Note: the PDK is modified. The flow below ran on ASAP7 with modified .lib files, in which the cells' delays, pin capacitances and power were randomly rescaled. The results are therefore not those of the original ASAP7. The other PDK files (.lef, .gds, wire RC) are unchanged.

[src/rtl/multicycle_control.sv]
// Multicycle RV32 subset control unit: Moore FSM sequencing fetch, decode,
// memory, ALU, branch and jal steps, with mem_ready/EQ-gated write strobes.
module multicycle_control #(
    parameter int ALUCTRL_W = 3,
    parameter int MEM_WAIT  = 1,
    parameter int BNE_EN    = 1
) (
    input  logic                 clk,
    input  logic                 rst_n,
    input  logic [31:0]          Instr,
    input  logic                 EQ,
    input  logic                 mem_ready,
    output logic                 PCWrite,
    output logic                 AdrSrc,
    output logic                 MemWrite,
    output logic                 IRWrite,
    output logic                 RegWrite,
    output logic [1:0]           ResultSrc,
    output logic [1:0]           ALUSrcA,
    output logic [1:0]           ALUSrcB,
    output logic [1:0]           ImmSrc,
    output logic [ALUCTRL_W-1:0] ALUctrl,
    output logic                 illegal,
    output logic [3:0]           state
);

    localparam logic [3:0] ST_FETCH    = 4'd0;
    localparam logic [3:0] ST_DECODE   = 4'd1;
    localparam logic [3:0] ST_MEMADR   = 4'd2;
    localparam logic [3:0] ST_MEMREAD  = 4'd3;
    localparam logic [3:0] ST_MEMWB    = 4'd4;
    localparam logic [3:0] ST_MEMWRITE = 4'd5;
    localparam logic [3:0] ST_EXECUTER = 4'd6;
    localparam logic [3:0] ST_EXECUTEI = 4'd7;
    localparam logic [3:0] ST_ALUWB    = 4'd8;
    localparam logic [3:0] ST_BRANCH   = 4'd9;
    localparam logic [3:0] ST_JAL      = 4'd10;

    localparam logic [6:0] OP_LOAD   = 7'b0000011;
    localparam logic [6:0] OP_STORE  = 7'b0100011;
    localparam logic [6:0] OP_R      = 7'b0110011;
    localparam logic [6:0] OP_I      = 7'b0010011;
    localparam logic [6:0] OP_BRANCH = 7'b1100011;
    localparam logic [6:0] OP_JAL    = 7'b1101111;

    localparam logic [2:0] ALU_ADD = 3'b000;
    localparam logic [2:0] ALU_SUB = 3'b001;
    localparam logic [2:0] ALU_AND = 3'b010;
    localparam logic [2:0] ALU_OR  = 3'b011;
    localparam logic [2:0] ALU_SLT = 3'b101;

    logic [3:0] state_r;
    logic [3:0] next_state_s;
    logic [6:0] op_s;
    logic [2:0] funct3_s;
    logic       mem_rdy_s;
    logic       take_branch_s;
    logic [2:0] alu3_s;
    logic       pcw_s;
    logic       irw_s;
    logic       memw_s;
    logic       regw_s;
    logic       ill_s;
    logic       unused_s;

    function automatic logic [2:0] alu_decode(input logic [6:0] op,
                                              input logic [2:0] f3,
                                              input logic       bit30);
        logic [2:0] res;
        case (f3)
            3'b010:  res = ALU_SLT;
            3'b110:  res = ALU_OR;
            3'b111:  res = ALU_AND;
            3'b000: begin
                if ((op == OP_R) && bit30) begin
                    res = ALU_SUB;
                end else begin
                    res = ALU_ADD;
                end
            end
            default: res = ALU_ADD;
        endcase
        return res;
    endfunction

    assign op_s          = Instr[6:0];
    assign funct3_s      = Instr[14:12];
    assign mem_rdy_s     = (MEM_WAIT != 32'sd0) ? mem_ready : 1'b1;
    assign take_branch_s = ((BNE_EN != 32'sd0) && (funct3_s == 3'b001)) ? ~EQ : EQ;
    assign unused_s      = ^{Instr[31], Instr[29:15], Instr[11:7]};
    assign state         = state_r;

    // State register; reset abandons any in-flight instruction.
    always_ff @(posedge clk or negedge rst_n) begin
        if (!rst_n) begin
            state_r <= ST_FETCH;
        end else begin
            state_r <= next_state_s;
        end
    end

    // Next-state logic.
    always_comb begin
        next_state_s = ST_FETCH;
        case (state_r)
            ST_FETCH:    next_state_s = mem_rdy_s ? ST_DECODE : ST_FETCH;
            ST_DECODE: begin
                case (op_s)
                    OP_LOAD, OP_STORE: next_state_s = ST_MEMADR;
                    OP_R:              next_state_s = ST_EXECUTER;
                    OP_I:              next_state_s = ST_EXECUTEI;
                    OP_BRANCH:         next_state_s = ST_BRANCH;
                    OP_JAL:            next_state_s = ST_JAL;
                    default:           next_state_s = ST_FETCH;
                endcase
            end
            ST_MEMADR:   next_state_s = op_s[5] ? ST_MEMWRITE : ST_MEMREAD;
            ST_MEMREAD:  next_state_s = mem_rdy_s ? ST_MEMWB : ST_MEMREAD;
            ST_MEMWB:    next_state_s = ST_FETCH;
            ST_MEMWRITE: next_state_s = mem_rdy_s ? ST_FETCH : ST_MEMWRITE;
            ST_EXECUTER: next_state_s = ST_ALUWB;
            ST_EXECUTEI: next_state_s = ST_ALUWB;
            ST_ALUWB:    next_state_s = ST_FETCH;
            ST_BRANCH:   next_state_s = ST_FETCH;
            ST_JAL:      next_state_s = ST_ALUWB;
            default:     next_state_s = ST_FETCH;
        endcase
    end

    // Per-state datapath selects and ungated strobes.
    always_comb begin
        pcw_s     = 1'b0;
        irw_s     = 1'b0;
        memw_s    = 1'b0;
        regw_s    = 1'b0;
        ill_s     = 1'b0;
        AdrSrc    = 1'b0;
        ResultSrc = 2'b00;
        ALUSrcA   = 2'b00;
        ALUSrcB   = 2'b00;
        alu3_s    = ALU_ADD;
        case (state_r)
            ST_FETCH: begin
                ALUSrcB   = 2'b10;
                ResultSrc = 2'b10;
                pcw_s     = mem_rdy_s;
                irw_s     = mem_rdy_s;
            end
            ST_DECODE: begin
                ALUSrcA = 2'b01;
                ALUSrcB = 2'b01;
                case (op_s)
                    OP_LOAD, OP_STORE, OP_R, OP_I, OP_BRANCH, OP_JAL: ill_s = 1'b0;
                    default: ill_s = 1'b1;
                endcase
            end
            ST_MEMADR: begin
                ALUSrcA = 2'b10;
                ALUSrcB = 2'b01;
            end
            ST_MEMREAD:  AdrSrc = 1'b1;
            ST_MEMWB: begin
                ResultSrc = 2'b01;
                regw_s    = 1'b1;
            end
            ST_MEMWRITE: begin
                AdrSrc = 1'b1;
                memw_s = 1'b1;
            end
            ST_EXECUTER: begin
                ALUSrcA = 2'b10;
                alu3_s  = alu_decode(op_s, funct3_s, Instr[30]);
            end
            ST_EXECUTEI: begin
                ALUSrcA = 2'b10;
                ALUSrcB = 2'b01;
                alu3_s  = alu_decode(op_s, funct3_s, Instr[30]);
            end
            ST_ALUWB:    regw_s = 1'b1;
            ST_BRANCH: begin
                ALUSrcA = 2'b10;
                alu3_s  = ALU_SUB;
                pcw_s   = take_branch_s;
            end
            ST_JAL: begin
                ALUSrcA = 2'b01;
                ALUSrcB = 2'b10;
                pcw_s   = 1'b1;
            end
            default: begin
                pcw_s = 1'b0;
            end
        endcase
    end

    // Immediate format follows the opcode in every state.
    always_comb begin
        case (op_s)
            OP_STORE:  ImmSrc = 2'b01;
            OP_BRANCH: ImmSrc = 2'b10;
            OP_JAL:    ImmSrc = 2'b11;
            default:   ImmSrc = 2'b00;
        endcase
    end

    // Zero-extend the 3-bit ALU code to the configured width.
    always_comb begin
        ALUctrl      = {ALUCTRL_W{1'b0}};
        ALUctrl[2:0] = alu3_s;
    end

    // Strobes are forced low while reset is held, even though FETCH is active.
    assign PCWrite  = pcw_s  & rst_n;
    assign IRWrite  = irw_s  & rst_n;
    assign MemWrite = memw_s & rst_n;
    assign RegWrite = regw_s & rst_n;
    assign illegal  = ill_s  & rst_n;

endmodule
[config.mk]
export PLATFORM = asap7
export DESIGN_NAME = multicycle_control
export DESIGN_NICKNAME = d
export VERILOG_FILES = /design/src/rtl/multicycle_control.sv
export SDC_FILE = /design/constraint.sdc
export NUM_CORES = 1
export LEC_CHECK = 0
export ABC_AREA = 1
export BC_NLDM_LIB_FILES = /design/modified/asap7sc7p5t_AO_RVT_FF_nldm_211120.lib /design/modified/asap7sc7p5t_INVBUF_RVT_FF_nldm_220122.lib /design/modified/asap7sc7p5t_OA_RVT_FF_nldm_211120.lib /design/modified/asap7sc7p5t_SIMPLE_RVT_FF_nldm_211120.lib /design/modified/asap7sc7p5t_SEQ_RVT_FF_nldm_220123.lib
export BUFFER_PORTS_ARGS = -buffer_cell BUFx2_ASAP7_75t_R
export CORE_UTILIZATION = 44
export CORNER = BC
export DETAILED_ROUTE_END_ITERATION = 8
export PLACE_DENSITY = 0.81
export SKIP_LAST_GASP = 1
export SLEW_MARGIN = 25
export SYNTH_ARGS = -nofsm -noshare
export SYNTH_HDL_FRONTEND = slang
export SYNTH_SLANG_ARGS = --single-unit
[constraint.sdc]
# times in ps, capacitances in fF
create_clock -name clk -period 210 [get_ports clk]
set_input_delay 21 -clock clk [delete_from_list [all_inputs] [get_ports clk]]
set_output_delay 21 -clock clk [all_outputs]
set_load 3 [all_outputs]
[asap7_excerpts/config.mk]
# From asap7/config.mk (excerpt)
# A value set with ?= is a default, which the design's own settings replace.
export DONT_USE_CELLS          = *x1p*_ASAP7* *xp*_ASAP7*
export DONT_USE_CELLS          += SDF* ICG*
export MIN_ROUTING_LAYER       ?= M2
export MIN_CLK_ROUTING_LAYER   ?= M4
export MAX_ROUTING_LAYER       ?= M7
[asap7_excerpts/tech.lef]
# From asap7/lef/asap7_tech_1x_201209.lef (excerpt)
LAYER M1
  TYPE ROUTING ;
  DIRECTION VERTICAL ;
  PITCH 0.036 ;
  WIDTH 0.018 ;
END M1
LAYER M2
  TYPE ROUTING ;
  DIRECTION HORIZONTAL ;
  WIDTH 0.018 ;
  PITCH 0.045 0.036 ;
END M2
LAYER M3
  TYPE ROUTING ;
  DIRECTION VERTICAL ;
  PITCH 0.036 ;
  WIDTH 0.018 ;
END M3
LAYER M4
  TYPE ROUTING ;
  DIRECTION HORIZONTAL ;
  PITCH 0.048 ;
  WIDTH 0.024 ;
END M4
LAYER M5
  TYPE ROUTING ;
  DIRECTION VERTICAL ;
  PITCH 0.048 ;
  WIDTH 0.024 ;
END M5
LAYER M6
  TYPE ROUTING ;
  DIRECTION HORIZONTAL ;
  PITCH 0.064 ;
  WIDTH 0.032 ;
END M6
LAYER M7
  TYPE ROUTING ;
  DIRECTION VERTICAL ;
  PITCH 0.064 ;
  WIDTH 0.032 ;
  TYPE ROUTING ;
  DIRECTION VERTICAL ;
END M7
# From asap7/lef/asap7sc7p5t_28_R_1x_220121a.lef (excerpt)
SITE asap7sc7p5t
  CLASS CORE ;
  SIZE 0.054 BY 0.270 ;
END asap7sc7p5t
[asap7_excerpts/setRC.tcl]
# From asap7/setRC.tcl (excerpt)
# kohm/um and fF/um, for estimates until the routed wires are extracted.
set_layer_rc -layer M2 -resistance 4.62311E-02 -capacitance 1.84542E-01
set_layer_rc -layer M3 -resistance 3.63251E-02 -capacitance 1.53955E-01
set_layer_rc -layer M4 -resistance 2.03083E-02 -capacitance 1.89434E-01
set_layer_rc -layer M5 -resistance 1.93005E-02 -capacitance 1.71593E-01
set_layer_rc -layer M6 -resistance 1.18619E-02 -capacitance 1.76146E-01
set_layer_rc -layer M7 -resistance 1.25311E-02 -capacitance 1.47030E-01
set_wire_rc -signal -resistance 3.23151E-02 -capacitance 1.73323E-01
set_wire_rc -clock -resistance 5.13971E-02 -capacitance 1.44549E-01
[asap7_excerpts/modified/cells.lib]
/* modified .lib (not the original values) */
/* An excerpt, not the whole library; the values are the modified ones that the flow read. Cells:
   for some kinds of gate, the type with the most total area after synthesis of the first run. Some
   cells of the worst setup path after synthesis of the first run are included. Delay tables are
   given for some arcs of that path, cut to the rows and columns near its slews and loads. Of an
   arc's conditions, only those that set its delay on the path are kept. The other tables are
   samples, cut to their first index points. Units and nominal conditions, the same in each file,
   are given once. Other cells, attributes and tables are omitted. */
/* /design/modified/asap7sc7p5t_AO_RVT_FF_nldm_211120.lib (modified) */
library (asap7sc7p5t_AO_RVT_FF_nldm_211120) {
  delay_model : table_lookup;
  capacitive_load_unit (1,ff);
  leakage_power_unit : "1pW";
  time_unit : "1ps";
  voltage_unit : "1V";
  nom_voltage : 0.77;
  lu_table_template (delay_template_7x7_x1) {
    variable_1 : input_net_transition;
    variable_2 : total_output_net_capacitance;
  }
  cell (AOI21x1_ASAP7_75t_R) {
    area : 0.11664;
    leakage_power () {
      value : 83.2164;
    }
    pin (Y) {
      direction : output;
      function : "(!A1 * !B) + (!A2 * !B)";
      max_capacitance : 23.04;
      timing () {
        related_pin : "A1";
        timing_sense : negative_unate;
        timing_type : combinational;
        cell_rise (delay_template_7x7_x1) {
          index_1 ("5, 10");
          index_2 ("0.36, 0.72, 1.44");
          values ( \
            "5.19228, 6.0938, 7.81151", \
            "6.01026, 7.01248, 8.75994" \
          );
        }
      }
    }
    pin (A1) {
      direction : input;
      capacitance : 1.35137;
    }
    pin (A2) {
      direction : input;
      capacitance : 1.18785;
    }
    pin (B) {
      direction : input;
      capacitance : 1.35337;
    }
  }
}
/* /design/modified/asap7sc7p5t_INVBUF_RVT_FF_nldm_220122.lib (modified) */
library (asap7sc7p5t_INVBUF_RVT_FF_nldm_211120) {
  lu_table_template (delay_template_7x7_x1) {
    variable_1 : input_net_transition;
    variable_2 : total_output_net_capacitance;
  }
  cell (BUFx6f_ASAP7_75t_R) {
    area : 0.1458;
    leakage_power () {
      value : 263.539;
    }
    pin (Y) {
      direction : output;
      function : "A";
      max_capacitance : 184.32;
      timing () {
        related_pin : "A";
        timing_sense : positive_unate;
        timing_type : combinational;
        cell_rise (delay_template_7x7_x1) {
          index_1 ("5, 10");
          index_2 ("2.88, 5.76");
          values ( \
            "15.4278, 17.7721", \
            "17.6022, 19.9345" \
          );
        }
      }
    }
    pin (A) {
      direction : input;
      capacitance : 1.07986;
    }
  }
  cell (INVx1_ASAP7_75t_R) {
    area : 0.04374;
    leakage_power () {
      value : 30.3331;
    }
    pin (Y) {
      direction : output;
      function : "!A";
      max_capacitance : 46.08;
    }
    pin (A) {
      direction : input;
      capacitance : 0.519624;
    }
  }
  cell (INVx4_ASAP7_75t_R) {
    area : 0.08748;
    pin (Y) {
      direction : output;
      function : "!A";
      max_capacitance : 184.32;
      timing () {
        related_pin : "A";
        timing_sense : negative_unate;
        timing_type : combinational;
        cell_rise (delay_template_7x7_x1) {
          index_1 ("40, 80");
          index_2 ("5.76, 11.52");
          values ( \
            "23.464, 33.1589", \
            "31.6056, 44.4722" \
          );
        }
      }
    }
    pin (A) {
      direction : input;
      capacitance : 1.97091;
    }
  }
}
/* /design/modified/asap7sc7p5t_OA_RVT_FF_nldm_211120.lib (modified) */
library (asap7sc7p5t_OA_RVT_FF_nldm_211120) {
  lu_table_template (delay_template_7x7_x1) {
    variable_1 : input_net_transition;
    variable_2 : total_output_net_capacitance;
  }
  cell (OAI21x1_ASAP7_75t_R) {
    area : 0.11664;
    leakage_power () {
      value : 84.2486;
    }
    pin (Y) {
      direction : output;
      function : "(!A1 * !A2) + (!B)";
      max_capacitance : 46.08;
      timing () {
        related_pin : "B";
        timing_sense : negative_unate;
        timing_type : combinational;
        when : "(!A1 * A2)";
        cell_fall (delay_template_7x7_x1) {
          index_1 ("10, 20, 40");
          index_2 ("0.72, 1.44, 2.88");
          values ( \
            "8.329, 10.023, 13.1585", \
            "10.3468, 12.5606, 16.2997", \
            "12.9526, 15.8427, 20.7121" \
          );
        }
      }
    }
    pin (A1) {
      direction : input;
      capacitance : 1.07811;
    }
    pin (A2) {
      direction : input;
      capacitance : 0.93866;
    }
    pin (B) {
      direction : input;
      capacitance : 1.19963;
    }
  }
}
/* /design/modified/asap7sc7p5t_SIMPLE_RVT_FF_nldm_211120.lib (modified) */
library (asap7sc7p5t_SIMPLE_RVT_FF_nldm_250407) {
  lu_table_template (delay_template_7x7) {
    variable_1 : input_net_transition;
    variable_2 : total_output_net_capacitance;
  }
  power_lut_template (power_template_7x7) {
    variable_1 : input_transition_time;
    variable_2 : total_output_net_capacitance;
  }
  cell (AND2x2_ASAP7_75t_R) {
    area : 0.08748;
    cell_leakage_power : 88.6478;
    leakage_power () {
      value : 88.6478;
    }
    pin (Y) {
      direction : output;
      function : "(A * B)";
      max_capacitance : 92.16;
      timing () {
        related_pin : "A";
        timing_sense : positive_unate;
        timing_type : combinational;
        cell_rise (delay_template_7x7) {
          index_1 ("5, 10, 20");
          index_2 ("1.44, 2.88, 5.76");
          values ( \
            "21.1101, 24.7248, 30.9601", \
            "22.5192, 26.1304, 32.3575", \
            "25.0338, 28.6642, 34.9098" \
          );
        }
      }
    }
    pin (A) {
      direction : input;
      capacitance : 0.565527;
    }
    pin (B) {
      direction : input;
      capacitance : 0.577011;
    }
  }
  cell (NAND2x1_ASAP7_75t_R) {
    area : 0.08748;
    cell_leakage_power : 73.0228;
    leakage_power () {
      value : 73.0228;
    }
    pin (Y) {
      direction : output;
      function : "(!A) + (!B)";
      max_capacitance : 46.08;
      timing () {
        related_pin : "B";
        timing_sense : negative_unate;
        timing_type : combinational;
        cell_rise (delay_template_7x7) {
          index_1 ("20, 40");
          index_2 ("2.88, 5.76");
          values ( \
            "25.2066, 36.5269", \
            "33.2864, 46.5543" \
          );
        }
      }
      internal_power () {
        related_pin : "B";
        rise_power (power_template_7x7) {
          index_1 ("5, 10");
          index_2 ("0.72, 1.44, 2.88");
          values ( \
            "0.202014, 0.220866, 0.238116", \
            "0.184248, 0.200605, 0.21963" \
          );
        }
      }
    }
    pin (A) {
      direction : input;
      capacitance : 1.01424;
    }
    pin (B) {
      direction : input;
      capacitance : 1.01572;
    }
  }
  cell (NOR2x1_ASAP7_75t_R) {
    area : 0.08748;
    pin (Y) {
      direction : output;
      function : "(!A * !B)";
      max_capacitance : 46.08;
      timing () {
        related_pin : "A";
        timing_sense : negative_unate;
        timing_type : combinational;
        cell_rise (delay_template_7x7) {
          index_1 ("10, 20, 40");
          index_2 ("0.72, 1.44");
          values ( \
            "7.77353, 9.66682", \
            "9.29849, 11.5558", \
            "11.3479, 14.1253" \
          );
        }
      }
      timing () {
        related_pin : "B";
        timing_sense : negative_unate;
        timing_type : combinational;
        cell_fall (delay_template_7x7) {
          index_1 ("5, 10, 20, 40");
          index_2 ("1.44, 2.88, 5.76");
          values ( \
            "7.28446, 10.6186, 17.106", \
            "8.70943, 12.076, 18.6047", \
            "10.9694, 14.9859, 21.6108", \
            "13.9362, 19.2071, 27.4119" \
          );
        }
      }
    }
    pin (A) {
      direction : input;
      capacitance : 0.81708;
    }
    pin (B) {
      direction : input;
      capacitance : 0.828143;
    }
  }
  cell (NOR3x1_ASAP7_75t_R) {
    area : 0.16038;
    cell_leakage_power : 80.4879;
    leakage_power () {
      value : 80.4879;
    }
    pin (Y) {
      direction : output;
      function : "(!A * !B * !C)";
      max_capacitance : 46.08;
      internal_power () {
        related_pin : "C";
        rise_power (power_template_7x7) {
          index_1 ("5, 10");
          index_2 ("0.72, 1.44, 2.88");
          values ( \
            "1.44973, 1.45435, 1.45653", \
            "1.43871, 1.44431, 1.45013" \
          );
        }
      }
    }
    pin (A) {
      direction : input;
      capacitance : 1.07642;
    }
    pin (B) {
      direction : input;
      capacitance : 1.04737;
    }
    pin (C) {
      direction : input;
      capacitance : 1.0179;
    }
  }
  cell (OR4x2_ASAP7_75t_R) {
    area : 0.11664;
    cell_leakage_power : 186.495;
    leakage_power () {
      value : 186.495;
    }
    pin (Y) {
      direction : output;
      function : "(A) + (B) + (C) + (D)";
      max_capacitance : 92.16;
      timing () {
        related_pin : "A";
        timing_sense : positive_unate;
        timing_type : combinational;
        cell_rise (delay_template_7x7) {
          index_1 ("5, 10");
          index_2 ("1.44, 2.88, 5.76");
          values ( \
            "13.7282, 16.3624, 21.115", \
            "15.57, 18.2033, 22.9679" \
          );
        }
      }
    }
    pin (A) {
      direction : input;
      capacitance : 0.663523;
    }
    pin (B) {
      direction : input;
      capacitance : 0.62011;
    }
    pin (C) {
      direction : input;
      capacitance : 0.6178;
    }
    pin (D) {
      direction : input;
      capacitance : 0.636012;
    }
  }
  cell (TIEHIx1_ASAP7_75t_R) {
    area : 0.04374;
    cell_leakage_power : 1.02917;
    leakage_power () {
      value : 1.02917;
    }
    pin (H) {
      direction : output;
      function : "1";
    }
  }
}
/* /design/modified/asap7sc7p5t_SEQ_RVT_FF_nldm_220123.lib (modified) */
library (asap7sc7p5t_SEQ_RVT_FF_nldm_220123) {
  lu_table_template (delay_template_7x7) {
    variable_1 : input_net_transition;
    variable_2 : total_output_net_capacitance;
  }
  power_lut_template (passive_power_template_7x1) {
    variable_1 : input_transition_time;
  }
  cell (DFFASRHQNx1_ASAP7_75t_R) {
    area : 0.37908;
    leakage_power () {
      value : 234.525;
    }
    pin (QN) {
      direction : output;
      function : "IQN";
      max_capacitance : 46.08;
      timing () {
        related_pin : "CLK";
        timing_sense : non_unate;
        timing_type : rising_edge;
        cell_fall (delay_template_7x7) {
          index_1 ("5, 10, 20");
          index_2 ("2.88, 5.76");
          values ( \
            "55.6404, 67.104", \
            "57.4705, 68.9306", \
            "60.8079, 72.2687" \
          );
        }
      }
    }
    pin (CLK) {
      direction : input;
      capacitance : 0.39749;
      internal_power () {
        when : "(!D * !RESETN * !SETN * !QN)";
        rise_power (passive_power_template_7x1) {
          index_1 ("5, 10");
          values ( \
            "0.39471, 0.388999" \
          );
        }
      }
    }
    pin (D) {
      direction : input;
      capacitance : 0.492509;
    }
    pin (RESETN) {
      direction : input;
      capacitance : 0.634298;
    }
    pin (SETN) {
      direction : input;
      capacitance : 0.919923;
    }
    ff (IQN,IQNN) {
      clear : "!SETN";
      clocked_on : "CLK";
      next_state : "!D";
      preset : "!RESETN";
    }
  }
}
Results with the modified .lib:
[Word level (Yosys, flattened, before mapping)]
Cells that the tools add are included.
Word-level totals
  flip-flop bits (word level): 4
  bits of input ports: 36
Cells by class
  bitwise operators: 6
  equality and inequality tests: 20
  reduce and logical (&&, ||, !) cells: 13
  muxes and demuxes: 21
Operators with widths (count)
  $pmux W4 S6: 1
  $pmux W4 S5: 1
  $eq A4 B3 Y1 const B: 4
  $eq A7 B6 Y1 const B: 2
  $eq A7 B7 Y1 const B: 2
  $eq A4 B4 Y1 const B: 3
  $pmux W2 S2: 3
  $pmux W3 S4: 1
  $reduce_or A2 Y1: 6
  $mux W1: 9
  $mux W3: 3
  $eq A4 B2 Y1 const B: 2
  $eq A7 B2 Y1 const B: 1
  $eq A7 B5 Y1 const B: 1
  $eq A3 B3 Y1 const B: 2
  $pmux W2 S3: 1
  $pmux W3 S2: 1
  $reduce_or A3 Y1: 2
  $reduce_or A6 Y1: 1
  $and A1 B1 Y1: 5
  $eq A4 B1 Y1 const B: 1
  $logic_not A4 Y1: 1
  $reduce_or A4 Y1: 1
  $eq A3 B1 Y1 const B: 1
  5 further kinds: 5

[Logic depth before layout (Yosys ltp)]
Gate-level depths: netlist of the first run.
  depth after elaboration: 5
  gate-level depth with buffers: 7
  depth with buffers taken out: 6

[Worst setup path before layout of the first run]
OpenSTA, ideal clock, no wires.
  kind: register to output
  start point: reg state_r[2] (netlist: state[2])
  end point: out PCWrite
  path slack: 18.5 ps
  arrival time: 170.5 ps
  stages on the path, launching flop included: 7
  cells stage by stage: DFFASRHQNx1 -> INVx4 -> NOR2x1 -> NAND2x1 -> OAI21x1 -> NOR2x1 -> NOR2x1
Between the ends
  word-level cells in the longest chain between the ends: 3
  elaborated cells between the ends (all ways): 5
  classes of those cells: 2 x eq/ne; 1 x mux; 1 x bitwise; 1 x reduce/logical
Ends and longest elaborated chain
  from (decl): line 52  | logic [3:0] state_r;
  from (signal assigned): line 98  | state_r <= next_state_s;
  $eq A4 B4 Y1 or $logic_not A4 Y1 (tied branches): line 142  | case (state_r)
  $pmux W1 S3 *: line 142
  $and A1 B1 Y1 *: line 213  | assign PCWrite = pcw_s & rst_n;
  to (decl): line 13  | output logic PCWrite,
Every way passes the cells marked *; elsewhere a longest branch is shown, timed or not.

[Worst setup path after layout of the first run]
  start point: reg state_r[2] (netlist: state[2])
  end point: out IRWrite
Between the ends
  word-level cells in the longest chain between the ends: 3
Ends and longest elaborated chain
  $logic_not A4 Y1: line 142
  $mux W1: line 142
  $and A1 B1 Y1: line 214  | assign IRWrite = irw_s & rst_n;
  to (decl): line 16  | output logic IRWrite,
Every way passes these cells.

[Cells and area after synthesis of the first run, for the excerpt's cell types]
Instances and area
  NOR3x1: count 12, area 1.925 um^2
  NOR2x1: count 21, area 1.837 um^2
  DFFASRHQNx1: count 4, area 1.516 um^2
  NAND2x1: count 14, area 1.225 um^2
  AOI21x1: count 7, area 0.816 um^2
  INVx1: count 16, area 0.700 um^2
  OAI21x1: count 5, area 0.583 um^2
  BUFx6f: count 1, area 0.146 um^2
  OR4x2: count 1, area 0.117 um^2
  AND2x2: count 1, area 0.087 um^2
  INVx4: count 1, area 0.087 um^2
  TIEHIx1: count 1, area 0.044 um^2
  other types (13): count 21, area 2.274 um^2
  all cells: count 105, area 11.358 um^2

[Slew, load and delay along the worst setup path after synthesis of the first run]
OpenSTA, ideal clock, no wires.
Start of the path
  kind: register to output
  clock arrival at the launching flip-flop: 0.0 ps
Arcs
  DFFASRHQNx1: pins CLK->QN, transitions rise->fall, input transition 0.0 ps, load capacitance 4.39 fF, arc delay 59.8 ps, output arrival 59.8 ps
  INVx4: pins A->Y, transitions fall->rise, input transition 40.4 ps, load capacitance 6.37 fF, arc delay 24.6 ps, output arrival 84.4 ps
  NOR2x1: pins B->Y, transitions rise->fall, input transition 30.1 ps, load capacitance 4.31 fF, arc delay 20.8 ps, output arrival 105.2 ps
  NAND2x1: pins B->Y, transitions fall->rise, input transition 30.1 ps, load capacitance 3.23 fF, arc delay 30.8 ps, output arrival 136.0 ps
  OAI21x1: pins B->Y, transitions rise->fall, input transition 38.5 ps, load capacitance 0.82 fF, arc delay 13.1 ps, output arrival 149.1 ps
  NOR2x1: pins A->Y, transitions fall->rise, input transition 15.6 ps, load capacitance 0.83 fF, arc delay 8.9 ps, output arrival 158.1 ps
  NOR2x1: pins B->Y, transitions rise->fall, input transition 10.3 ps, load capacitance 3.00 fF, arc delay 12.4 ps, output arrival 170.5 ps
End of the path
  arrival time: 170.5 ps
  data required time: 189.0 ps
  path slack: 18.5 ps

Results with the modified .lib:
==> impl_metrics.prom, run 1 <==
# TYPE chip_impl_metric gauge
chip_impl_metric{name="finalWorstPathRequiredPeriod",unit="ps"} 236
chip_impl_info{name="startpoint_of_the_lowest_slack_register_to_register_path",value="state[1]"} 1
chip_impl_metric{name="yosys_warnings",unit=""} 1
chip_impl_metric{name="coreArea",unit="µm²"} 24.4
chip_impl_metric{name="yosys.cell_types.count",unit=""} 25
chip_impl_metric{name="post_synth_fa_ha_maj_area_fraction",unit=""} 0
chip_impl_info{name="status",value="finished, violations left"} 1
chip_impl_metric{name="fp.dieH",unit="µm"} 7.08
chip_impl_info{name="synth_top_cell_by_area",value="NOR3x1_ASAP7_75t_R"} 1
chip_impl_metric{name="wire_length_of_the_first_global_routing_pass",unit="µm"} 478
chip_impl_metric{name="timing.critical_path.arrival",unit="ps"} 215
chip_impl_metric{name="mappedNetlistArea",unit="µm²"} 11.4
chip_impl_info{name="root_buffer",value="BUFx2_ASAP7_75t_R"} 1
chip_impl_metric{name="timing.hold.worst_path_depth",unit=""} 3
chip_impl_metric{name="post_route_cells_drive_above_1_share",unit=""} 0.536
chip_impl_metric{name="cell_count_after_placement",unit=""} 187
chip_impl_metric{name="rrSetupSlack",unit="ps"} 4
chip_impl_info{name="timing.critical_path.to_type",value="primary output"} 1
chip_impl_metric{name="number_of_antenna_diodes",unit=""} 0
chip_impl_metric{name="timing.final.max_slew_violations",unit=""} 0
chip_impl_metric{name="first_global_vias",unit=""} 1154
chip_impl_info{name="cts_tree",value="built"} 1
chip_impl_metric{name="wl_m2",unit="µm"} 95
chip_impl_metric{name="power.ir.vdd_worst",unit="V"} 0.00301
chip_impl_metric{name="drt-total-wl",unit="µm"} 291
chip_impl_metric{name="ys_seq_area_frac",unit=""} 0.134
chip_impl_metric{name="timing.setup.tns",unit="ps"} -260
chip_impl_metric{name="placementRows",unit=""} 18
chip_impl_metric{name="ant_nets",unit=""} 0
chip_impl_metric{name="detailroute.wirelength.m3",unit="µm"} 154
chip_impl_metric{name="num_io_pins",unit=""} 57
chip_impl_metric{name="tightestPinTransition",unit="ps"} 52.0
chip_impl_info{name="highest-signal-layer",value="M5"} 1
chip_impl_metric{name="dieArea",unit="µm²"} 50.1
chip_impl_info{name="path_class",value="reg2out"} 1
chip_impl_metric{name="cts.clk_slew.worst_paths",unit="ps"} 9
chip_impl_metric{name="clock_tree.buffer_depth",unit=""} 2
chip_impl_info{name="min_to",value="state[2]"} 1
chip_impl_metric{name="avgRoutedWirePerCell",unit="µm"} 1.44
chip_impl_metric{name="first_iter_violations",unit=""} 5
chip_impl_info{name="dominant_combinational_cell_family_by_area_after_synthesis",value="simple AND/OR/NAND/NOR gates"} 1
chip_impl_metric{name="instances_no_fill",unit=""} 202
chip_impl_metric{name="cts.htree.levels",unit=""} 1
chip_impl_metric{name="simple_gate_fraction_of_synth_area",unit=""} 0.529
chip_impl_metric{name="timing.max_slew.rel_slack",unit=""} 0.837
chip_impl_metric{name="cts.sink_count",unit=""} 4
chip_impl_metric{name="drt_drc_violations_left",unit=""} 0
chip_impl_metric{name="static-leakage-power",unit="nW"} 13.4
chip_impl_metric{name="synthCells",unit=""} 105
chip_impl_metric{name="utilization",unit=""} 0.750
chip_impl_metric{name="path_max_fanout",unit=""} 4
chip_impl_metric{name="yosys_register_bits",unit=""} 4
chip_impl_metric{name="required",unit="ps"} 189
chip_impl_metric{name="largest_register_ffs",unit=""} 4
chip_impl_metric{name="port_buffers",unit=""} 35
chip_impl_metric{name="clk-insertion-delay-late",unit="ps"} 34
chip_impl_metric{name="synth_xor_xnor_area_share",unit=""} 0
chip_impl_metric{name="maxCapViolCount",unit=""} 0
chip_impl_metric{name="routed_via_density",unit=""} 5.36
chip_impl_info{name="ys_top_cells_by_area",value="NOR3x1_ASAP7_75t_R (17%), NOR2x1_ASAP7_75t_R (16%), DFFASRHQNx1_ASAP7_75t_R (13%)"} 1
chip_impl_metric{name="design.final.nets",unit=""} 204
chip_impl_metric{name="gr-usage-all-layers",unit=""} 0.0737
chip_impl_metric{name="dp_hpwl",unit="µm"} 221
chip_impl_metric{name="place_congestion",unit=""} 0.490
chip_impl_metric{name="die_w",unit="µm"} 7.08
chip_impl_info{name="rr_endpoint",value="state[0]"} 1
chip_impl_metric{name="clock.fmax",unit="GHz"} 4.23
chip_impl_metric{name="place_area",unit="µm²"} 15.7
chip_impl_info{name="violations",value="setup timing"} 1
chip_impl_metric{name="tritoncts.num_buffers",unit=""} 3
chip_impl_metric{name="overflow",unit=""} 0
chip_impl_metric{name="synth.avg_cell_area",unit="µm²"} 0.108
chip_impl_metric{name="initial_utilization",unit=""} 0.465
chip_impl_metric{name="timing.reg2reg.worst_path_depth",unit=""} 8
chip_impl_metric{name="drt_pre_antenna_iters",unit=""} 2
chip_impl_metric{name="synth_compound_area_frac",unit=""} 0.199
chip_impl_info{name="cp_launch_type",value="register"} 1
chip_impl_info{name="worst_hold_path_type",value="in2reg"} 1
chip_impl_metric{name="power_per_cell_area",unit="mW/mm²"} 8970
chip_impl_info{name="hold_path_startpoint",value="Instr[5]"} 1
chip_impl_metric{name="setup_violations",unit=""} 14
chip_impl_info{name="rsz0062_at_grt",value="true"} 1
chip_impl_metric{name="dr_wl_m4",unit="µm"} 27
chip_impl_metric{name="areaGrowthSynthToFinish",unit="%"} 61.2
chip_impl_metric{name="detailroute.via_count",unit=""} 1083
chip_impl_metric{name="synth.top_cell.area_share",unit=""} 0.169
chip_impl_metric{name="final.setup.worst_slack",unit="ps"} -26.4
chip_impl_metric{name="pin_count_of_the_biggest_net_entering_global_routing",unit=""} 7
chip_impl_metric{name="period_share",unit=""} 1.13
chip_impl_metric{name="report.final.hold_viol_count",unit=""} 0
chip_impl_metric{name="finClkSkew",unit="ps"} 0.997
chip_impl_metric{name="layout.cell_area.non_filler",unit="µm²"} 18.3
==> cell usage after synthesis <==
master                   number
NOR3x1_ASAP7_75t_R           12
AO221x1_ASAP7_75t_R           1
INVx2_ASAP7_75t_R             5
NAND2x1_ASAP7_75t_R          14
OA21x2_ASAP7_75t_R            1
BUFx3_ASAP7_75t_R             1
INVx1_ASAP7_75t_R            16
TIEHIx1_ASAP7_75t_R           1
NAND2x2_ASAP7_75t_R           2
OA211x2_ASAP7_75t_R           1
BUFx2_ASAP7_75t_R             1
DFFASRHQNx1_ASAP7_75t_R       4
NOR2x1_ASAP7_75t_R           21
AND2x2_ASAP7_75t_R            1
AO21x1_ASAP7_75t_R            2
INVx4_ASAP7_75t_R             1
AND3x1_ASAP7_75t_R            1
OR4x2_ASAP7_75t_R             1
AOI22x1_ASAP7_75t_R           1
INVx8_ASAP7_75t_R             1
AOI211x1_ASAP7_75t_R          1
NOR2x2_ASAP7_75t_R            3
OAI21x1_ASAP7_75t_R           5
BUFx6f_ASAP7_75t_R            1
AOI21x1_ASAP7_75t_R           7
==> metrics by stage <==
stage               setup slack, ps  total power [mW]  hold WS [ps]
global route                  -34.1             0.171          9.38
detailed placement             6.66             0.114          26.9
finish                        -26.4             0.164          9.80
global placement               7.49             0.113          26.9
floorplan                      18.5            0.0853         0.885
CTS                           -22.6             0.159          9.42
==> worst max-delay path, stage by stage (launching register included) <==
cell,delay [ps]
DFFASRHQNx1_ASAP7_75t_R,62
NAND2x1_ASAP7_75t_R,41
NOR3x1_ASAP7_75t_R,25
AND2x2_ASAP7_75t_R,28
BUFx2_ASAP7_75t_R,23
==> report_power, final <==
group	internal [mW]	switching, mW	total (mW)
Combinational	0.0499	0.0617	0.112
Sequential	0.0250	0.00210	0.0271
Clock	0.0165	0.00909	0.0256
==> kinds of logic (layout without fill, tap and decap cells) <==
family / after synthesis / count (layout)
AOI/OAI and AO/OA: 19 / 19
buffers and inverters: 26 / 84
DFF: 4 / 4
other: 1 / 4
and+or+nand+nor: 55 / 55
==> area by class of cell <==
cell class | count | area, µm²
timing repair buffer | 58 | 5.25
sequential | 4 | 1.52
fill | 128 | 6.09
multi-input combinational | 74 | 8.79
tie | 4 | 0.175
tap | 36 | 1.05
inverter | 23 | 1.31
clock buffer | 3 | 0.219
==> timing repair <==
action / 4_1_cts / 5_1_grt
hold buffers: 2 / 0
pin swaps: 13 / 7
setup buffers: 9 / 2
endpoints found under the hold margin: 4 / 0
endpoints found under the setup margin: 15 / 17
resized for setup: 24 / 12
==> cells in the final DEF, fill, tap and decap left out <==
cell type / n
BUFx3_ASAP7_75t_R: 22
TIEHIx1_ASAP7_75t_R: 4
BUFx4f_ASAP7_75t_R: 1
BUFx2_ASAP7_75t_R: 29
OAI21x1_ASAP7_75t_R: 5
AOI21x1_ASAP7_75t_R: 7
INVx2_ASAP7_75t_R: 5
INVx4_ASAP7_75t_R: 1
AOI22x1_ASAP7_75t_R: 1
OA21x2_ASAP7_75t_R: 1
AND3x1_ASAP7_75t_R: 1
INVx8_ASAP7_75t_R: 1
NOR2x2_ASAP7_75t_R: 7
AO221x1_ASAP7_75t_R: 1
NAND2x1_ASAP7_75t_R: 9
AND2x2_ASAP7_75t_R: 1
NAND2x2_ASAP7_75t_R: 7
AOI211x1_ASAP7_75t_R: 1
DFFASRHQNx1_ASAP7_75t_R: 4
INVx3_ASAP7_75t_R: 3
BUFx6f_ASAP7_75t_R: 9
INVx1_ASAP7_75t_R: 13
OA211x2_ASAP7_75t_R: 1
NOR3x1_ASAP7_75t_R: 12
OR4x2_ASAP7_75t_R: 1
AO21x1_ASAP7_75t_R: 2
NOR2x1_ASAP7_75t_R: 17
==> metal layers <==
layer,global-route usage,up-vias
M2,0.138,556
M7,0,-
M5,0.0316,0
M1,-,445
M6,0,0
M3,0.164,63
M4,0.0225,19
==> how the worst max path moves through the flow <==
| stage | startpoint | cells past startpoint | endpoint |
|---|---|---|---|
| floorplan | state[2] | 6 | PCWrite |
| global route | state[2] | 6 | ALUSrcB[1] |
| global placement | state[3] | 7 | PCWrite |
| detailed placement | state[3] | 7 | PCWrite |
| finish | state[2] | 4 | IRWrite |
| CTS | state[3] | 5 | ALUctrl[0] |
No activity file was read; power rests on OpenSTA's default activity.
==> run 2: changes to the inputs <==
--- a/config.mk
+++ b/config.mk
@@ -11,6 +11,7 @@
 export CORE_UTILIZATION = 44
 export CORNER = BC
 export DETAILED_ROUTE_END_ITERATION = 8
+export GPL_TIMING_DRIVEN = 0
 export PLACE_DENSITY = 0.81
 export SKIP_LAST_GASP = 1
 export SLEW_MARGIN = 25
Results with the modified .lib:
==> run 2 against run 1 <==
The flow still finishes with violations (setup timing). Sequential cell count unchanged. Sequential power about the same. First-iteration DRC count unchanged. Critical endpoint is now ALUSrcA[1]. Largest cell class unchanged.
==> impl_metrics.prom, run 2 (synthesis results as in run 1) <==
# TYPE chip_impl_metric gauge
chip_impl_info{name="most_common_cell_after_layout_fill_and_taps_aside",value="BUFx3_ASAP7_75t_R"} 1
chip_impl_metric{name="timing.critical_path.arrival",unit="ps"} 216
chip_impl_metric{name="pin_count_of_the_biggest_net_entering_global_routing",unit=""} 7
chip_impl_metric{name="cts.sink_count",unit=""} 4
chip_impl_info{name="timing.critical_path.to_type",value="primary output"} 1
chip_impl_info{name="worst_hold_path_type",value="in2reg"} 1
chip_impl_metric{name="clk-insertion-delay-late",unit="ps"} 35
chip_impl_metric{name="drt_drc_violations_left",unit=""} 0
chip_impl_metric{name="number_of_antenna_diodes",unit=""} 0
chip_impl_metric{name="fp.dieH",unit="µm"} 7.08
chip_impl_info{name="cp_top_family",value="buffers and inverters"} 1
chip_impl_metric{name="wire_length_of_the_first_global_routing_pass",unit="µm"} 526
chip_impl_metric{name="dp_hpwl",unit="µm"} 207
chip_impl_metric{name="final.setup.worst_slack",unit="ps"} -27.4
chip_impl_metric{name="rrSetupSlack",unit="ps"} 1
chip_impl_info{name="cts_tree",value="built"} 1
chip_impl_info{name="critical-path-top-cell-by-count",value="BUFx3_ASAP7_75t_R"} 1
chip_impl_metric{name="drt-total-wl",unit="µm"} 363
chip_impl_metric{name="finalWorstPathRequiredPeriod",unit="ps"} 237
chip_impl_metric{name="gr-usage-all-layers",unit=""} 0.0836
chip_impl_metric{name="preCtsSetupSlack",unit="ps"} -3.11
chip_impl_metric{name="first_iter_violations",unit=""} 5
chip_impl_metric{name="placementRows",unit=""} 18
chip_impl_metric{name="clock_tree.buffer_depth",unit=""} 2
chip_impl_metric{name="port_buffers",unit=""} 35
chip_impl_metric{name="timing.hold.worst_path_depth",unit=""} 3
chip_impl_metric{name="dieArea",unit="µm²"} 50.1
chip_impl_metric{name="design.final.nets",unit=""} 215
chip_impl_metric{name="areaGrowthSynthToFinish",unit="%"} 75.6
chip_impl_info{name="status",value="finished, violations left"} 1
chip_impl_metric{name="routed_via_density",unit=""} 5.36
chip_impl_metric{name="fillcell_total",unit=""} 113
chip_impl_metric{name="power_per_cell_area",unit="mW/mm²"} 9070
chip_impl_metric{name="fin_worst_hold_slack",unit="ps"} 7.88
chip_impl_metric{name="cts.htree.levels",unit=""} 1
chip_impl_info{name="path_class",value="reg2out"} 1
chip_impl_metric{name="timing.reg2reg.worst_path_depth",unit=""} 7
chip_impl_info{name="cp_launch_type",value="register"} 1
chip_impl_metric{name="instances_no_fill",unit=""} 213
chip_impl_info{name="sequence_of_cells_on_the_critical_path",value="BUFx3, NOR2x2, BUFx3, AOI211x1, INVx1, BUFx2"} 1
chip_impl_metric{name="power.ir.vdd_worst",unit="V"} 0.00388
chip_impl_metric{name="path_max_fanout",unit=""} 4
chip_impl_metric{name="report.final.hold_viol_count",unit=""} 0
chip_impl_info{name="rsz0062_at_grt",value="true"} 1
chip_impl_metric{name="avgRoutedWirePerCell",unit="µm"} 1.70
chip_impl_metric{name="coreArea",unit="µm²"} 24.4
chip_impl_metric{name="crit_cells",unit=""} 6
chip_impl_metric{name="post_route_cells_drive_above_1_share",unit=""} 0.588
chip_impl_metric{name="drt_pre_antenna_iters",unit=""} 4
chip_impl_metric{name="required",unit="ps"} 189
chip_impl_metric{name="cts.clk_slew.worst_paths",unit="ps"} 10
chip_impl_metric{name="first_global_vias",unit=""} 1151
chip_impl_metric{name="detailroute.via_count",unit=""} 1142
chip_impl_info{name="layout.cells.most_common_list",value="BUFx3_ASAP7_75t_R (32), BUFx2_ASAP7_75t_R (27), NOR2x1_ASAP7_75t_R (15)"} 1
chip_impl_metric{name="tritoncts.num_buffers",unit=""} 3
chip_impl_metric{name="timing.max_slew.rel_slack",unit=""} 0.846
chip_impl_info{name="cp_slowest_cell",value="DFFASRHQNx1_ASAP7_75t_R"} 1
chip_impl_metric{name="clock.fmax",unit="GHz"} 4.21
chip_impl_metric{name="place_congestion",unit=""} 0.479
chip_impl_metric{name="timing.setup.tns",unit="ps"} -273
chip_impl_metric{name="setup_violations",unit=""} 15
chip_impl_metric{name="largest_register_ffs",unit=""} 4
chip_impl_metric{name="ant_nets",unit=""} 0
chip_impl_info{name="root_buffer",value="BUFx2_ASAP7_75t_R"} 1
chip_impl_metric{name="maxCapViolCount",unit=""} 0
chip_impl_metric{name="overflow",unit=""} 0
chip_impl_info{name="violations",value="setup timing"} 1
chip_impl_metric{name="period_share",unit=""} 1.13
chip_impl_metric{name="tightestPinTransition",unit="ps"} 49.4
chip_impl_metric{name="timing.final.max_slew_violations",unit=""} 0
chip_impl_metric{name="static-leakage-power",unit="nW"} 15.3
chip_impl_metric{name="finClkSkew",unit="ps"} 1.31
chip_impl_metric{name="initial_utilization",unit=""} 0.465
chip_impl_metric{name="cell_count_after_placement",unit=""} 179
chip_impl_metric{name="num_io_pins",unit=""} 57
chip_impl_metric{name="critical_path_buf_inv_count",unit=""} 4
chip_impl_metric{name="die_w",unit="µm"} 7.08
chip_impl_metric{name="utilization",unit=""} 0.817
chip_impl_metric{name="crit_path_max_incr_delay",unit="ps"} 62
[run 2: worst reg2reg max path, stage by stage (launching register included)]
cell	delay [ps]
DFFASRHQNx1_ASAP7_75t_R	61
BUFx3_ASAP7_75t_R	29
NAND2x2_ASAP7_75t_R	19
BUFx6f_ASAP7_75t_R	26
BUFx3_ASAP7_75t_R	20
NOR3x2_ASAP7_75t_R	10
NOR3x1_ASAP7_75t_R	14
NAND2x2_ASAP7_75t_R	13
[run 2: power breakdown]
part | internal [mW] | switching, mW
combinational | 0.0598 | 0.0668
clock | 0.0166 | 0.0103
sequential | 0.0250 | 0.00234
[run 2: path summary, 6_finish.rpt]
kind                                   end  startpoint
worst min register to register    state[3]    state[0]
worst max register to register    state[0]    state[3]
min in group asynchronous         state[2]       rst_n
max in group asynchronous         state[0]       rst_n
worst max-delay path            ALUSrcA[1]    state[3]
worst min-delay path              state[2]    Instr[5]
[run 2: per-layer routing]
| metal | track usage | wire (µm) |
|---|---|---|
| M2 | 0.154 | 112 |
| M5 | 0.0401 | 18 |
| M6 | 0 | 0 |
| M3 | 0.191 | 203 |
| M7 | 0 | 0 |
| M4 | 0.0184 | 28 |
[run 2: cell type report]
type | instances | area [µm²] | area share
flip-flops and latches | 4 | 1.52 | 0.0760
well taps | 36 | 1.05 | 0.0526
clock buffers | 3 | 0.219 | 0.0110
tie cells | 4 | 0.175 | 0.00877
multi-input cells | 74 | 9.23 | 0.463
repair buffers | 67 | 6.21 | 0.311
plain buffers | 2 | 0.233 | 0.0117
inverters | 23 | 1.31 | 0.0658
[run 2: what timing repair did]
item | CTS | global route
resized for setup | 33 | 10
endpoints found under the setup margin | 14 | 16
hold buffers | 2 | 0
pin swaps | 18 | 12
hold endpoints to repair | 4 | 0
setup buffers | 26 | 5
[run 2: per-stage QoR]
| stage | area [µm²] | power, mW |
|---|---|---|
| 3_5_place_dp | 15.1 | 0.109 |
| 4_1_cts | 19.2 | 0.170 |
| 2_1_floorplan | 11.5 | 0.0853 |
| 5_1_grt | 19.9 | 0.187 |
| 6_report | 19.9 | 0.181 |
| 3_3_place_gp | 15.1 | 0.109 |
==> run 3: changes to the inputs <==
--- a/config.mk
+++ b/config.mk
@@ -8,6 +8,7 @@
 export ABC_AREA = 1
 export BC_NLDM_LIB_FILES = /design/modified/asap7sc7p5t_AO_RVT_FF_nldm_211120.lib /design/modified/asap7sc7p5t_INVBUF_RVT_FF_nldm_220122.lib /design/modified/asap7sc7p5t_OA_RVT_FF_nldm_211120.lib /design/modified/asap7sc7p5t_SIMPLE_RVT_FF_nldm_211120.lib /design/modified/asap7sc7p5t_SEQ_RVT_FF_nldm_220123.lib
 export BUFFER_PORTS_ARGS = -buffer_cell BUFx2_ASAP7_75t_R
+export CORE_ASPECT_RATIO = 0.7
 export CORE_UTILIZATION = 44
 export CORNER = BC
 export DETAILED_ROUTE_END_ITERATION = 8
Results with the modified .lib:
==> run 3 against run 2 <==
The run still ends with setup timing unresolved. Hold slack worse by 0.21 ps. Clock skew is 0.10 ps lower. Maximum frequency is 2.3% lower. Sequential power hardly changed. Setup slack worse by 5.5 ps. Count of clock-buffer cells in the layout stayed put. Sequential share of layout area is 0.15 points higher. Core utilization is 1.2 points lower. Combinational power is 5% lower.
==> impl_metrics.prom, run 3 (synthesis results as in run 1) <==
# TYPE chip_impl_metric gauge
chip_impl_info{name="status",value="finished, violations left"} 1
chip_impl_info{name="violations",value="setup timing"} 1
chip_impl_metric{name="overflow",unit=""} 0
chip_impl_metric{name="instances_no_fill",unit=""} 206
chip_impl_metric{name="timing.final.max_slew_violations",unit=""} 0
chip_impl_metric{name="clock_power_share",unit=""} 0.156
chip_impl_metric{name="place_area",unit="µm²"} 14.9
chip_impl_metric{name="routed_via_density",unit=""} 5.57
chip_impl_metric{name="clock_tree.buffer_depth",unit=""} 2
chip_impl_metric{name="cts.htree.levels",unit=""} 1
chip_impl_metric{name="period_share",unit=""} 1.16
chip_impl_metric{name="num_io_pins",unit=""} 57
chip_impl_metric{name="design.final.nets",unit=""} 214
chip_impl_metric{name="layout.cell_area.non_filler",unit="µm²"} 19.6
chip_impl_metric{name="port_buffers",unit=""} 35
chip_impl_metric{name="utilization",unit=""} 0.805
chip_impl_metric{name="finalWorstPathRequiredPeriod",unit="ps"} 243
chip_impl_info{name="rsz0062_at_grt",value="true"} 1
chip_impl_info{name="path_class",value="reg2out"} 1
chip_impl_metric{name="net-switching-power",unit="mW"} 0.0773
chip_impl_metric{name="pin_count_of_the_biggest_net_entering_global_routing",unit=""} 7
chip_impl_metric{name="die_w",unit="µm"} 8.07
chip_impl_metric{name="cts.sink_count",unit=""} 4
chip_impl_info{name="layout.cells.most_common_list",value="BUFx3_ASAP7_75t_R (30), BUFx2_ASAP7_75t_R (26), NOR2x1_ASAP7_75t_R (17)"} 1
chip_impl_metric{name="gr-usage-all-layers",unit=""} 0.0814
chip_impl_metric{name="drt-total-wl",unit="µm"} 323
chip_impl_metric{name="detailroute.via_count",unit=""} 1147
chip_impl_metric{name="power_share_of_the_combinational_group",unit=""} 0.689
chip_impl_info{name="most_common_cell_after_layout_fill_and_taps_aside",value="BUFx3_ASAP7_75t_R"} 1
chip_impl_info{name="crit_path_start",value="state[2]"} 1
chip_impl_metric{name="dieArea",unit="µm²"} 50.5
chip_impl_metric{name="final.setup.worst_slack",unit="ps"} -32.9
chip_impl_metric{name="report.final.hold_viol_count",unit=""} 0
chip_impl_metric{name="fin_worst_hold_slack",unit="ps"} 7.67
chip_impl_info{name="startpoint_of_the_lowest_slack_register_to_register_path",value="state[2]"} 1
chip_impl_metric{name="path_max_fanout",unit=""} 4
chip_impl_metric{name="largest_register_ffs",unit=""} 4
chip_impl_metric{name="clock.fmax",unit="GHz"} 4.12
chip_impl_info{name="root_buffer",value="BUFx2_ASAP7_75t_R"} 1
chip_impl_metric{name="ant_nets",unit=""} 0
chip_impl_info{name="timing.critical_path.to_type",value="primary output"} 1
chip_impl_metric{name="drt_pre_antenna_iters",unit=""} 2
chip_impl_metric{name="tightestPinTransition",unit="ps"} 51.5
chip_impl_metric{name="dp_hpwl",unit="µm"} 214
chip_impl_metric{name="power.share.sequential",unit=""} 0.156
chip_impl_metric{name="clk-insertion-delay-late",unit="ps"} 35
chip_impl_info{name="cts_tree",value="built"} 1
chip_impl_metric{name="tritoncts.num_buffers",unit=""} 3
chip_impl_metric{name="first_iter_violations",unit=""} 9
chip_impl_metric{name="timing.critical_path.arrival",unit="ps"} 222
chip_impl_metric{name="cell_internal_pwr",unit="mW"} 0.0980
chip_impl_metric{name="cts.clk_slew.worst_paths",unit="ps"} 9
chip_impl_metric{name="maxCapViolCount",unit=""} 0
chip_impl_metric{name="placementRows",unit=""} 15
chip_impl_metric{name="drt_drc_violations_left",unit=""} 0
chip_impl_info{name="worst_hold_path_type",value="in2reg"} 1
chip_impl_metric{name="preCtsSetupSlack",unit="ps"} -5.81
chip_impl_metric{name="power_per_cell_area",unit="mW/mm²"} 8970
chip_impl_metric{name="required",unit="ps"} 189
chip_impl_metric{name="initial_utilization",unit=""} 0.468
chip_impl_metric{name="first_global_vias",unit=""} 1135
chip_impl_metric{name="place_congestion",unit=""} 0.485
chip_impl_metric{name="number_of_antenna_diodes",unit=""} 0
chip_impl_metric{name="avgRoutedWirePerCell",unit="µm"} 1.57
chip_impl_metric{name="areaGrowthSynthToFinish",unit="%"} 72.1
chip_impl_metric{name="cell_count_after_placement",unit=""} 173
chip_impl_info{name="hold_path_startpoint",value="Instr[5]"} 1
chip_impl_metric{name="sw_ratio",unit=""} 0.441
chip_impl_metric{name="timing.max_slew.rel_slack",unit=""} 0.839
chip_impl_metric{name="coreArea",unit="µm²"} 24.3
chip_impl_metric{name="static-leakage-power",unit="nW"} 15.1
chip_impl_metric{name="power.ir.vdd_worst",unit="V"} 0.00155
chip_impl_metric{name="wire_length_of_the_first_global_routing_pass",unit="µm"} 509
chip_impl_info{name="cp_launch_type",value="register"} 1
chip_impl_metric{name="setup_violations",unit=""} 15
chip_impl_metric{name="post_route_cells_drive_above_1_share",unit=""} 0.568
chip_impl_metric{name="fp.dieH",unit="µm"} 6.25
chip_impl_metric{name="finClkSkew",unit="ps"} 1.21
[run 3: changes by cell type in the layout (fill, tap and decap cells not counted), sizes merged]
cell	previous run	this run
BUF	72	71
[run 3: final timing paths]
kind,to,slack [ps],cells after the start
setup / recovery,ALUctrl[1],-33,6
hold / removal,state[2],8,3
setup reg to reg,state[0],5,7
hold reg to reg,state[2],96,6
max in group asynchronous,state[3],176,3
min in group asynchronous,state[1],19,3
[run 3: critical path: stages, from the launching register on]
cell and delay [ps]:
DFFASRHQNx1_ASAP7_75t_R 67, INVx4_ASAP7_75t_R 25, BUFx6f_ASAP7_75t_R 23, NAND2x2_ASAP7_75t_R 11, NOR2x2_ASAP7_75t_R 11, AND3x1_ASAP7_75t_R 26
BUFx3_ASAP7_75t_R 22
[run 3: area by class of cell]
class | instances | area [µm²]
buffer | 2 | 0.233
multi-input combinational | 74 | 8.98
clock buffer | 3 | 0.219
sequential | 4 | 1.52
tap | 30 | 0.875
inverter | 23 | 1.30
fill | 123 | 4.72
tie | 4 | 0.175
timing repair buffer | 66 | 6.25
[run 3: per-layer routing]
metal	routed length, µm	GRT usage	part of all wire	vias up
M4	29	0.0235	0.090	14
M7	0	0	0	-
M3	160	0.180	0.50	70
M2	124	0.168	0.38	599
M5	8	0.0219	0.025	0
M1	-	-	-	464
M6	0	0	0	0
[run 3: metrics by stage]
stage          total power [mW]  TNS (ps)
2_1_floorplan            0.0853         0
3_3_place_gp              0.109     -7.98
3_5_place_dp              0.110     -13.0
4_1_cts                   0.165      -314
5_1_grt                   0.182      -431
6_report                  0.175      -342
[run 3: power groups by stage]
stage,clock [mW],combinational [mW],sequential [mW]
floorplan,0,0.0574,0.0280
global placement,0,0.0805,0.0281
detailed placement,0,0.0813,0.0282
CTS,0.0278,0.110,0.0271
global route,0.0289,0.125,0.0274
finish,0.0273,0.121,0.0273
[run 3: timing repair]
action,CTS,global route
pin swaps,12,14
resized for setup,29,12
endpoints found under the setup margin,14,16
hold buffers,2,0
endpoints found under the hold margin,4,0
setup buffers,22,8
